--- src/rtl/cfg_axis_switch_sequencer.sv ---
// Glitch-free, rate-limited 2:1 AXIS source switch driven by a cfg word.
// Select changes commit on a current-source sample boundary, then blank and dwell.
module cfg_axis_switch_sequencer #(
    parameter int SRC_ADDR         = 0,
    parameter int CFG_WIDTH        = 1024,
    parameter int CFG_SWBIT        = 0,
    parameter int AXIS_TDATA_WIDTH = 32,
    parameter int EDGE_TIMEOUT     = 255
) (
    input  logic                        a_clk,
    input  logic                        a_resetn,
    input  logic [CFG_WIDTH-1:0]        cfg,
    input  logic [AXIS_TDATA_WIDTH-1:0] S1_AXIS_tdata,
    input  logic                        S1_AXIS_tvalid,
    input  logic [AXIS_TDATA_WIDTH-1:0] S2_AXIS_tdata,
    input  logic                        S2_AXIS_tvalid,
    output logic [AXIS_TDATA_WIDTH-1:0] M_AXIS_tdata,
    output logic                        M_AXIS_tvalid,
    output logic                        status,
    output logic                        busy,
    output logic [15:0]                 switch_count
);

    typedef enum logic [1:0] {
        ST_STEADY,
        ST_WAIT_EDGE,
        ST_BLANK,
        ST_DWELL
    } state_t;

    localparam logic [7:0] EDGE_INIT = 8'(EDGE_TIMEOUT);

    state_t                        r_state;
    logic                          r_sel;
    logic                          r_target;
    logic [7:0]                    r_edge_cnt;
    logic [7:0]                    r_blank_cnt;
    logic [15:0]                   r_dwell_cnt;
    logic [15:0]                   r_switch_count;
    logic [AXIS_TDATA_WIDTH-1:0]   r_tdata;
    logic                          r_tvalid;

    logic [31:0]                   w_word;
    logic                          w_req;
    logic [7:0]                    w_blank_len;
    logic [15:0]                   w_dwell_len;
    logic [AXIS_TDATA_WIDTH-1:0]   w_cur_tdata;
    logic                          w_cur_tvalid;
    logic                          w_commit;
    logic                          w_do_switch;
    logic                          w_unused;

    assign w_word       = cfg[SRC_ADDR*32 +: 32];
    assign w_req        = w_word[CFG_SWBIT];
    assign w_blank_len  = w_word[15:8];
    assign w_dwell_len  = w_word[31:16];
    assign w_unused     = &{1'b0, cfg, w_word};

    assign w_cur_tdata  = r_sel ? S2_AXIS_tdata  : S1_AXIS_tdata;
    assign w_cur_tvalid = r_sel ? S2_AXIS_tvalid : S1_AXIS_tvalid;

    // Withdrawal beats commit; a valid sample and timeout together still commit once.
    assign w_commit    = (r_state == ST_WAIT_EDGE) && (w_req != r_sel) &&
                         (w_cur_tvalid || (r_edge_cnt == 8'd0));
    assign w_do_switch = (w_commit && (w_blank_len == 8'd0)) ||
                         ((r_state == ST_BLANK) && (r_blank_cnt == 8'd0));

    always_ff @(posedge a_clk) begin
        if (!a_resetn) begin
            r_state        <= ST_STEADY;
            r_sel          <= 1'b0;
            r_target       <= 1'b0;
            r_edge_cnt     <= 8'd0;
            r_blank_cnt    <= 8'd0;
            r_dwell_cnt    <= 16'd0;
            r_switch_count <= 16'd0;
            r_tdata        <= '0;
            r_tvalid       <= 1'b0;
        end else begin
            // Blanking drops valid but keeps the last data word on the bus.
            if (r_state == ST_BLANK) begin
                r_tvalid <= 1'b0;
            end else begin
                r_tdata  <= w_cur_tdata;
                r_tvalid <= w_cur_tvalid;
            end

            if (w_do_switch) begin
                r_sel          <= r_target;
                r_switch_count <= r_switch_count + 16'd1;
                if (w_dwell_len != 16'd0) begin
                    r_dwell_cnt <= w_dwell_len - 16'd1;
                    r_state     <= ST_DWELL;
                end else begin
                    r_state     <= ST_STEADY;
                end
            end else begin
                case (r_state)
                    ST_STEADY: begin
                        if (w_req != r_sel) begin
                            r_target   <= w_req;
                            r_edge_cnt <= EDGE_INIT;
                            r_state    <= ST_WAIT_EDGE;
                        end
                    end
                    ST_WAIT_EDGE: begin
                        if (w_req == r_sel) begin
                            r_state <= ST_STEADY;
                        end else if (w_commit) begin
                            r_blank_cnt <= w_blank_len - 8'd1;
                            r_state     <= ST_BLANK;
                        end else begin
                            r_edge_cnt <= r_edge_cnt - 8'd1;
                        end
                    end
                    ST_BLANK: begin
                        r_blank_cnt <= r_blank_cnt - 8'd1;
                    end
                    ST_DWELL: begin
                        if (r_dwell_cnt == 16'd0) begin
                            r_state <= ST_STEADY;
                        end else begin
                            r_dwell_cnt <= r_dwell_cnt - 16'd1;
                        end
                    end
                    default: begin
                        r_state <= ST_STEADY;
                    end
                endcase
            end
        end
    end

    assign M_AXIS_tdata  = r_tdata;
    assign M_AXIS_tvalid = r_tvalid;
    assign status        = r_sel;
    assign busy          = (r_state != ST_STEADY);
    assign switch_count  = r_switch_count;

endmodule

--- config.mk ---
export PLATFORM = ihp-sg13g2
export DESIGN_NAME = cfg_axis_switch_sequencer
export DESIGN_NICKNAME = d
export VERILOG_FILES = /design/src/rtl/cfg_axis_switch_sequencer.sv
export SDC_FILE = /design/constraint.sdc
export NUM_CORES = 1
export LEC_CHECK = 0
export ABC_AREA = 1
export ABC_CLOCK_PERIOD_IN_PS = 3000
export BUFFER_PORTS_ARGS = -buffer_cell sg13g2_buf_2
export CAP_MARGIN = 25
export CORE_AREA = 20 20 371 374
export CTS_CLUSTER_DIAMETER = 200
export DETAILED_ROUTE_END_ITERATION = 16
export DIE_AREA = 0 0 391 394
export HOLD_SLACK_MARGIN = 0.05
export SETUP_SLACK_MARGIN = 0.15
export SLEW_MARGIN = 20
export SYNTH_ARGS = -nofsm -noshare
export SYNTH_HDL_FRONTEND = slang
export SYNTH_SLANG_ARGS = --single-unit
export TNS_END_PERCENT = 50
--- constraint.sdc ---
create_clock -name a_clk -period 3 [get_ports a_clk]
set_input_delay 0.75 -clock a_clk [delete_from_list [all_inputs] [get_ports a_clk]]
set_output_delay 0.75 -clock a_clk [all_outputs]
set_load 0.01 [all_outputs]
==> impl_metrics.yaml, run 1 <==
detailed_routing:
  drt_pass1_iterations: 6
  drt_iter0_drc: 192
  drc_errors: 0
  wl_metal2_mm: 11.4
  wl_per_cell_um: 26.8
  viasPerCell: 5.16
  postRouteAntennaNets: 0
  route.metal4.wl_um: 133
  totalWireLength_mm: 23.3
  wl_metal3_mm: 11.8
  vias: 4487
setup_path:
  slowest_delay_ns: 0.25
  end_kind: "register"
  path_max_fanout: 8
  crit_family: "simple AND/OR/NAND/NOR gates"
  timing.critical_path.mode_cell: "buf_2"
  cp-start-kind: "primary input"
  worstPathCellList: "buf_2 -> o21ai_1 -> nand2_2 -> nand3_1 -> buf_2 -> nand2_2 -> buf_8 -> buf_2 -> buf_1 -> nand2_1 -> nand2_1 -> nor2_2 -> nand4_1 -> nor3_2 -> nand4_1 -> nor3_2 -> nand3_1 -> nand2b_2 -> nor2b_2 -> nor2b_2"
  cp.buffers_inverters: 5
  worstSetupPathType: "primary input to register"
  cp.arrival_ns: 2.77
  rrSetupSlack_ns: 0.61
  crit_slowest_cell: "o21ai_1"
  cp.required_ns: 3.11
cts:
  htree_num_levels: 4
  insertion_delay_ns: 0.22
  clk_pin_slew_ns: 0.03
  cts_root_buf: "buf_16"
  clockBufferDepth: 2
  cts_buffers: 17
  ctsHoldBuffers: 0
  cts_tree: "built"
  clkSinkCount: 85
die:
  num_rows: 92
  dieArea_um2: 154000
  dieHeight_um: 394
  start_util_pct: 6.96
  taps: 0
  die_w_um: 391
  num_io_pins: 1143
  core-area_um2: 122000
min_path:
  min_path_type: "register to register"
pwr:
  irDropWorstVdd_mv: 2.43
  p_total_mw: 4.89
  p_leak_nw: 6920
  power.density_nw_per_um2: 424
synth:
  synthesis.instances: 577
  synth.cells.most_frequent: "o21ai_1 (118), dfrbpq_1 (85), inv_1 (48)"
  yosysMostFrequentCell: "o21ai_1"
  yosys.area.top_type: "dfrbpq_1"
  yosysSeqAreaShare_pct: 49.1
  synth_area_um2: 8480
  synthTopCellsByArea: "dfrbpq_1 (49%), o21ai_1 (13%), nand2b_1 (4.6%)"
  ys_warn_count: 1
  synth_cell_types: 29
  ys_ff_latch: 85
  synth.top_cell.area_share_pct: 49.1
  ys.flop_type: "dfrbpq_1"
  synth_area_per_cell_um2: 14.7
sta:
  rsz0062_at_grt: "yes"
  max_freq_ghz: 0.376
  slew_headroom_pct: 87.0
  fin_crit_sh_pct: 88.6
  worst_pin_slew_ns: 0.327
  drv_slew: 0
  setup_tns_ns: 0
  final_hold_viol_count: 0
  drv_fanout: 1
  timing.hold.ws_ns: 0.291
  period_needed_ns: 2.66
  skew_ns: 0.0137
  setup_viol_count_final: 0
final_layout:
  fin_util_pct: 9.46
  drive_gt1_share_pct: 21.2
  fin_nets: 1952
  area_growth_pct: 36.1
  diodes: 0
  final_cell_area_um2: 11500
global_routing:
  grt_antenna_before_repair: 0
  grt_pass1_wl_mm: 34.1
  grt_max_degree: 17
  grt.total_usage_pct: 2.00
  grt_overflow: 0
  grt_pass1_vias: 4837
flow_run:
  cap_violations: 0
placement:
  hpwl_mm: 19.1
  gp_congestion: 0.559
  io_buffers: 143
  place_area_um2: 10700
run_status:
  status: "finished, violations left"
  violations: "max-fanout violations"
-- sequential cells by signal, indices dropped and copies added (netlist names) --
signal and count:
r_target 1, r_edge_cnt 8, r_state 2, switch_count 16, M_AXIS_tvalid 1, r_blank_cnt 8
M_AXIS_tdata 32, r_dwell_cnt 16, status 1
-- kinds of logic after synthesis --
group           count (synthesis)  share of synthesized area, %
simple gates                  233                          24.4
compound gates                165                          18.1
flops                          85                          49.1
buf+inv                        80                          6.02
xor+xnor                       12                          2.06
mux                             1                         0.214
other cells                     1                        0.0856
-- cell usage in the layout (no fill, tap or decap), types with 9 or more instances in the layout --
master | netlist | layout
buf_1 | 31 | 62
nor2b_1 | 10 | 10
tiehi | 1 | 85
nor2_1 | 37 | 37
nand2_1 | 41 | 41
o21ai_1 | 118 | 118
dfrbpq_1 | 85 | 85
inv_1 | 48 | 59
nor3_1 | 21 | 21
nand4_1 | 9 | 9
buf_16 | 0 | 17
nand2b_1 | 43 | 43
nand3_1 | 42 | 42
a21oi_1 | 39 | 39
buf_2 | 0 | 147
-- stage by stage --
step,setup WS (ns),std cells
after detailed placement,0.0187,839
after floorplan,0.409,661
after CTS,0.285,867
after global routing,0.144,869
final,0.342,869
after global placement,0.0368,839
-- power breakdown --
| group | total (mW) | switching (mW) | internal, mW |
|---|---|---|---|
| registers | 2.08 | 0.126 | 1.95 |
| clock network | 1.25 | 0.413 | 0.828 |
| logic | 1.56 | 0.898 | 0.664 |
-- layer usage --
| layer | share of wire, % | vias to the layer above | GRT usage, % |
|---|---|---|---|
| Metal1 | - | 2518 | - |
| Metal2 | 49 | 1940 | 4.20 |
| Metal3 | 51 | 29 | 3.81 |
| Metal4 | 0.57 | 0 | 0 |
| Metal5 | 0 | - | 0 |
-- worst min-delay path, cell delays in order, from the launching register on --
cell	delay (ns)
dfrbpq_1	0.17
nand3_1	0.04
o21ai_1	0.04
-- timing repair --
action                                  4_1_cts  5_1_grt
setup buffers                                 0        2
gates resized for setup                       0        1
endpoints found under the setup margin        0        5
-- area by class of cell --
| cell class | instances | area [um2] |
|---|---|---|
| repair buffers | 212 | 1850 |
| tie cells | 85 | 617 |
| multi-input cells | 411 | 3800 |
| flip-flops and latches | 85 | 4160 |
| clock buffers | 17 | 771 |
| clock inverters | 11 | 59.9 |
| fillers | 9235 | 110000 |
| inverters | 48 | 261 |
-- worst paths after layout --
| check | start | to | cells after the start |
|---|---|---|---|
| setup reg to reg | r_state[1] | switch_count[13] | 20 |
| hold reg to reg | M_AXIS_tdata[23] | M_AXIS_tdata[23] | 2 |
| setup / recovery | S1_AXIS_tvalid | r_dwell_cnt[14] | 20 |
| hold / removal | M_AXIS_tdata[23] | M_AXIS_tdata[23] | 2 |
No activity file was read; power rests on OpenSTA's default activity.
==> run 2, diff against run 1 <==
Settings changed: PLACE_DENSITY from default to 0.39.
==> impl_metrics.yaml, run 2 (synthesized netlist as in run 1, its figures left out) <==
detailed_routing:
  drt_iter0_drc: 124
  wl_per_cell_um: 28.4
  drc_errors: 0
  postRouteAntennaNets: 0
  wl_metal2_mm: 13.3
  vias: 4603
  viasPerCell: 5.20
  drt_pass1_iterations: 4
  wl_metal3_mm: 11.7
  top_layer: "Metal4"
  totalWireLength_mm: 25.2
  route.metal4.wl_um: 174
die:
  num_rows: 92
  core-area_um2: 122000
  taps: 0
  die_w_um: 391
  dieHeight_um: 394
  start_util_pct: 6.96
  num_io_pins: 1143
  dieArea_um2: 154000
run_status:
  violations: "max-fanout violations"
  status: "finished, violations left"
pwr:
  p_leak_nw: 6910
  irDropWorstVdd_mv: 4.51
  power.density_nw_per_um2: 425
sta:
  setup_ws_ns: 0.411
  setup_tns_ns: 0
  slew_headroom_pct: 85.3
  final_hold_viol_count: 0
  max_freq_ghz: 0.386
  setup_viol_count_final: 0
  drv_fanout: 1
  worst_pin_slew_ns: 0.369
  drv_slew: 0
  rsz0062_at_grt: "no"
  period_needed_ns: 2.59
  fin_crit_sh_pct: 86.3
  skew_ns: 0.00929
global_routing:
  grt_overflow: 0
  grt_antenna_before_repair: 0
  grt_pass1_vias: 4999
  grt_pass1_wl_mm: 36.9
  grt.total_usage_pct: 2.18
  grt_max_degree: 17
cts:
  cts_buffers: 17
  clockBufferDepth: 2
  ctsHoldBuffers: 0
  insertion_delay_ns: 0.23
  cts_root_buf: "buf_16"
  clkSinkCount: 85
  htree_num_levels: 4
  cts_tree: "built"
  clk_pin_slew_ns: 0.02
placement:
  hpwl_mm: 20.9
  gp_congestion: 0.542
  post-place-ws_ns: 0.0145
  io_buffers: 143
setup_path:
  cp.arrival_ns: 2.70
  end_kind: "register"
  r2r_start: "r_edge_cnt[0]"
  crit_start: "S2_AXIS_tvalid"
  cp.required_ns: 3.11
  path_max_fanout: 8
  worstSetupPathType: "primary input to register"
  cp-start-kind: "primary input"
final_layout:
  final_cell_mix: "buf_2 (150), o21ai_1 (118), dfrbpq_1 (85), tiehi (85), buf_1 (77)"
  fin_nets: 1968
  diodes: 0
  nFillCells: 9271
  largest_register_ff_count: 32
  final_common_cell: "buf_2"
  area_growth_pct: 37.2
  drive_gt1_share_pct: 21.0
min_path:
  hold_start: "r_blank_cnt[1]"
  min_path_type: "register to register"
flow_run:
  cap_violations: 0
-- run 2: cell types whose count changed in the layout (fill, tap and decap cells not counted), sizes merged --
cell and change:
buf +16
-- run 2: final timing paths --
check,to,slack (ns),cells after the start
setup reg to reg,r_dwell_cnt[14],0.68,19
hold reg to reg,r_blank_cnt[1],0.29,2
setup / recovery,r_dwell_cnt[14],0.41,19
hold / removal,r_blank_cnt[1],0.29,2
-- run 2: repair_timing --
action / CTS / global route
endpoints found under the setup margin: 0 / 6
endpoints found under the hold margin: 0 / 0
setup buffers: 0 / 3
resized for setup: 0 / 3
-- run 2: cell type report --
class                      count  area, um2  area share [%]
clock buffer                  17        771            6.63
clock inverter                11       59.9           0.515
inverter                      48        261            2.25
multi-input combinational    411       3810            32.8
sequential                    85       4160            35.8
tie                           85        617            5.31
timing repair buffer         228       1940            16.7
-- run 2: worst max-delay path, stage by stage --
cell	delay (ns)
buf_2	0.06
nand2b_1	0.08
o21ai_1	0.08
buf_2	0.14
nand2_2	0.06
nand3_1	0.07
nand2_2	0.08
buf_8	0.11
buf_2	0.10
buf_2	0.09
o21ai_1	0.11
nand4_1	0.19
nor3_2	0.12
nand4_1	0.18
nor3_2	0.16
nand3_1	0.14
nand2b_2	0.05
nor2b_2	0.11
nor2b_2	0.03
-- run 2: where the power goes --
| group | internal [mW] | switching, mW | total (mW) |
|---|---|---|---|
| sequential | 1.95 | 0.129 | 2.08 |
| clock | 0.829 | 0.423 | 1.26 |
| combinational | 0.667 | 0.932 | 1.60 |
-- run 2: per-layer routing --
layer	vias up	track usage, %
Metal1	2555	-
Metal2	2023	5.06
Metal3	25	3.78
Metal4	0	0
Metal5	-	0
-- run 2: per-stage QoR --
step,util [%],instance area (um2),power (mW),hold slack [ns],std cells
2_1_floorplan,-,9080,3.09,0.269,661
3_3_place_gp,8.83,10800,3.72,0.282,854
3_5_place_dp,8.83,10800,3.72,0.287,854
4_1_cts,9.51,11600,5.02,0.295,882
5_1_grt,9.54,11600,5.28,0.302,885
6_report,9.54,11600,4.94,0.292,885
==> run 3, diff against run 2 <==
Settings changed: BUFFER_PORTS_ARGS -buffer_cell sg13g2_buf_2 to default, CORE_AREA 20 20 371 374 to 20 20 367 370, DIE_AREA 0 0 391 394 to 0 0 387 390, DONT_BUFFER_PORTS from default to 1, PLACE_DENSITY 0.39 to 0.3.
==> impl_metrics.yaml, run 3 (synthesized netlist as in run 1, its figures left out) <==
global_routing:
  grt_overflow: 0
  grt_pass1_vias: 4417
  grt_pass1_wl_mm: 35.5
  grt_antenna_before_repair: 0
  grt.total_usage_pct: 2.26
  grt_max_degree: 62
cts:
  ctsHoldBuffers: 0
  cts_tree: "built"
  htree_num_levels: 4
  cts_root_buf: "buf_16"
  cts_buffers: 17
  clk_pin_slew_ns: 0.03
  cts_setup_buffers: 0
  insertion_delay_ns: 0.24
  cts_resized: 0
  clkSinkCount: 85
  clockBufferDepth: 2
setup_path:
  timing.rr.end: "r_dwell_cnt[14]"
  slowest_delay_ns: 0.20
  cp.arrival_ns: 2.75
  path_max_fanout: 8
  worstPathCellList: "nand2b_1 -> o21ai_1 -> buf_2 -> nand2_2 -> nand3_1 -> buf_4 -> nand2_2 -> buf_2 -> buf_2 -> buf_2 -> o21ai_1 -> inv_1 -> nor3_2 -> nand4_1 -> nor3_2 -> nand3_1 -> nand2b_2 -> nor2b_2 -> nor2b_2"
  cp-start-kind: "primary input"
  worstSetupPathType: "primary input to register"
  cp.required_ns: 3.12
  crit_family: "simple AND/OR/NAND/NOR gates"
  timing.critical_path.mode_cell: "buf_2"
  r2r_start: "r_edge_cnt[0]"
  rrSetupSlack_ns: 0.50
  cp.buffers_inverters: 6
  r2r_cells: 19
  end_kind: "register"
  crit_slowest_cell: "nand4_1"
die:
  taps: 0
  num_io_pins: 1143
  num_rows: 91
  dieHeight_um: 390
  dieArea_um2: 151000
  core-area_um2: 119000
  die_w_um: 387
  start_util_pct: 7.11
sta:
  final_hold_viol_count: 0
  fin_crit_sh_pct: 87.7
  max_freq_ghz: 0.380
  drv_fanout: 1
  drv_slew: 0
  rsz0062_at_grt: "no"
  period_needed_ns: 2.63
  skew_ns: 0.0109
  worst_pin_slew_ns: 0.311
  setup_viol_count_final: 0
  slew_headroom_pct: 87.6
  setup_tns_ns: 0
  setup_ws_ns: 0.369
detailed_routing:
  postRouteAntennaNets: 0
  drt_iter0_drc: 145
  viasPerCell: 5.57
  totalWireLength_mm: 24.5
  drt_pass1_iterations: 4
  drc_errors: 0
  wl_per_cell_um: 33.6
  vias: 4053
final_layout:
  area_growth_pct: 21.0
  diodes: 0
  largest_register_ff_count: 32
  final_cell_area_um2: 10300
  drive_gt1_share_pct: 6.18
  layout.cells.non_filler: 728
  fin_nets: 1811
  final_cell_mix: "o21ai_1 (118), dfrbpq_1 (85), tiehi (85)"
  final_common_cell: "o21ai_1"
placement:
  io_buffers: 0
  post-place-ws_ns: 0.0336
  gp_congestion: 0.540
  hpwl_mm: 19.6
  dp.cells: 698
  place_area_um2: 9400
min_path:
  holdPathStages: 2
  hold_path_end: "r_blank_cnt[1]"
  hold_start: "r_blank_cnt[1]"
  min_path_type: "register to register"
pwr:
  p_total_mw: 4.85
  irDropWorstVdd_mv: 3.38
  power.density_nw_per_um2: 473
  p_leak_nw: 6820
run_status:
  status: "finished, violations left"
  violations: "max-fanout violations"
flow_run:
  cap_violations: 0
==> run 3: changes by cell type in the layout (fill, tap and decap cells not counted), sizes merged <==
cell,change
buf,-157
==> run 3: layer usage <==
layer,wire length [um],track usage (%),vias to the layer above,part of all wire (%)
Metal5,0,0,-,0
Metal4,62,0,0,0.25
Metal3,12200,4.18,10,50
Metal2,12200,4.88,1809,50
Metal1,-,-,2234,-
==> run 3: power breakdown <==
| part | internal (mW) | total, mW | switching [mW] |
|---|---|---|---|
| Clock | 0.829 | 1.27 | 0.433 |
| Combinational | 0.594 | 1.45 | 0.853 |
| Sequential | 1.95 | 2.13 | 0.179 |
==> run 3: cell type report <==
type	count	area, um2
fill	9100	109000
clock buffer	17	771
sequential	85	4160
multi-input combinational	411	3790
tie	85	617
timing repair buffer	71	591
inverter	48	261
clock inverter	11	59.9
==> run 3: how the worst max path moves through the flow <==
stage	end	slack [ns]	startpoint	cells after the start
6_report	r_dwell_cnt[14]	0.37	S2_AXIS_tvalid	19
5_1_grt	r_dwell_cnt[13]	0.14	S2_AXIS_tvalid	18
4_1_cts	r_dwell_cnt[14]	0.32	cfg[14]	16
3_3_place_gp	r_dwell_cnt[14]	0.04	cfg[8]	17
3_5_place_dp	r_dwell_cnt[14]	0.03	cfg[14]	16
2_1_floorplan	r_dwell_cnt[14]	0.41	cfg[14]	15
==> run 3: tightest hold or removal path: stages, from the launching register on <==
cell and delay [ns]:
dfrbpq_1 0.17, inv_1 0.04, a21oi_1 0.05
==> run 3: per-stage QoR <==
| stage | hold slack, ns | util, % |
|---|---|---|
| after CTS | 0.276 | 8.58 |
| after global routing | 0.320 | 8.61 |
| after floorplan | 0.269 | - |
| after global placement | 0.286 | 7.88 |
| after detailed placement | 0.287 | 7.88 |
| final | 0.291 | 8.61 |
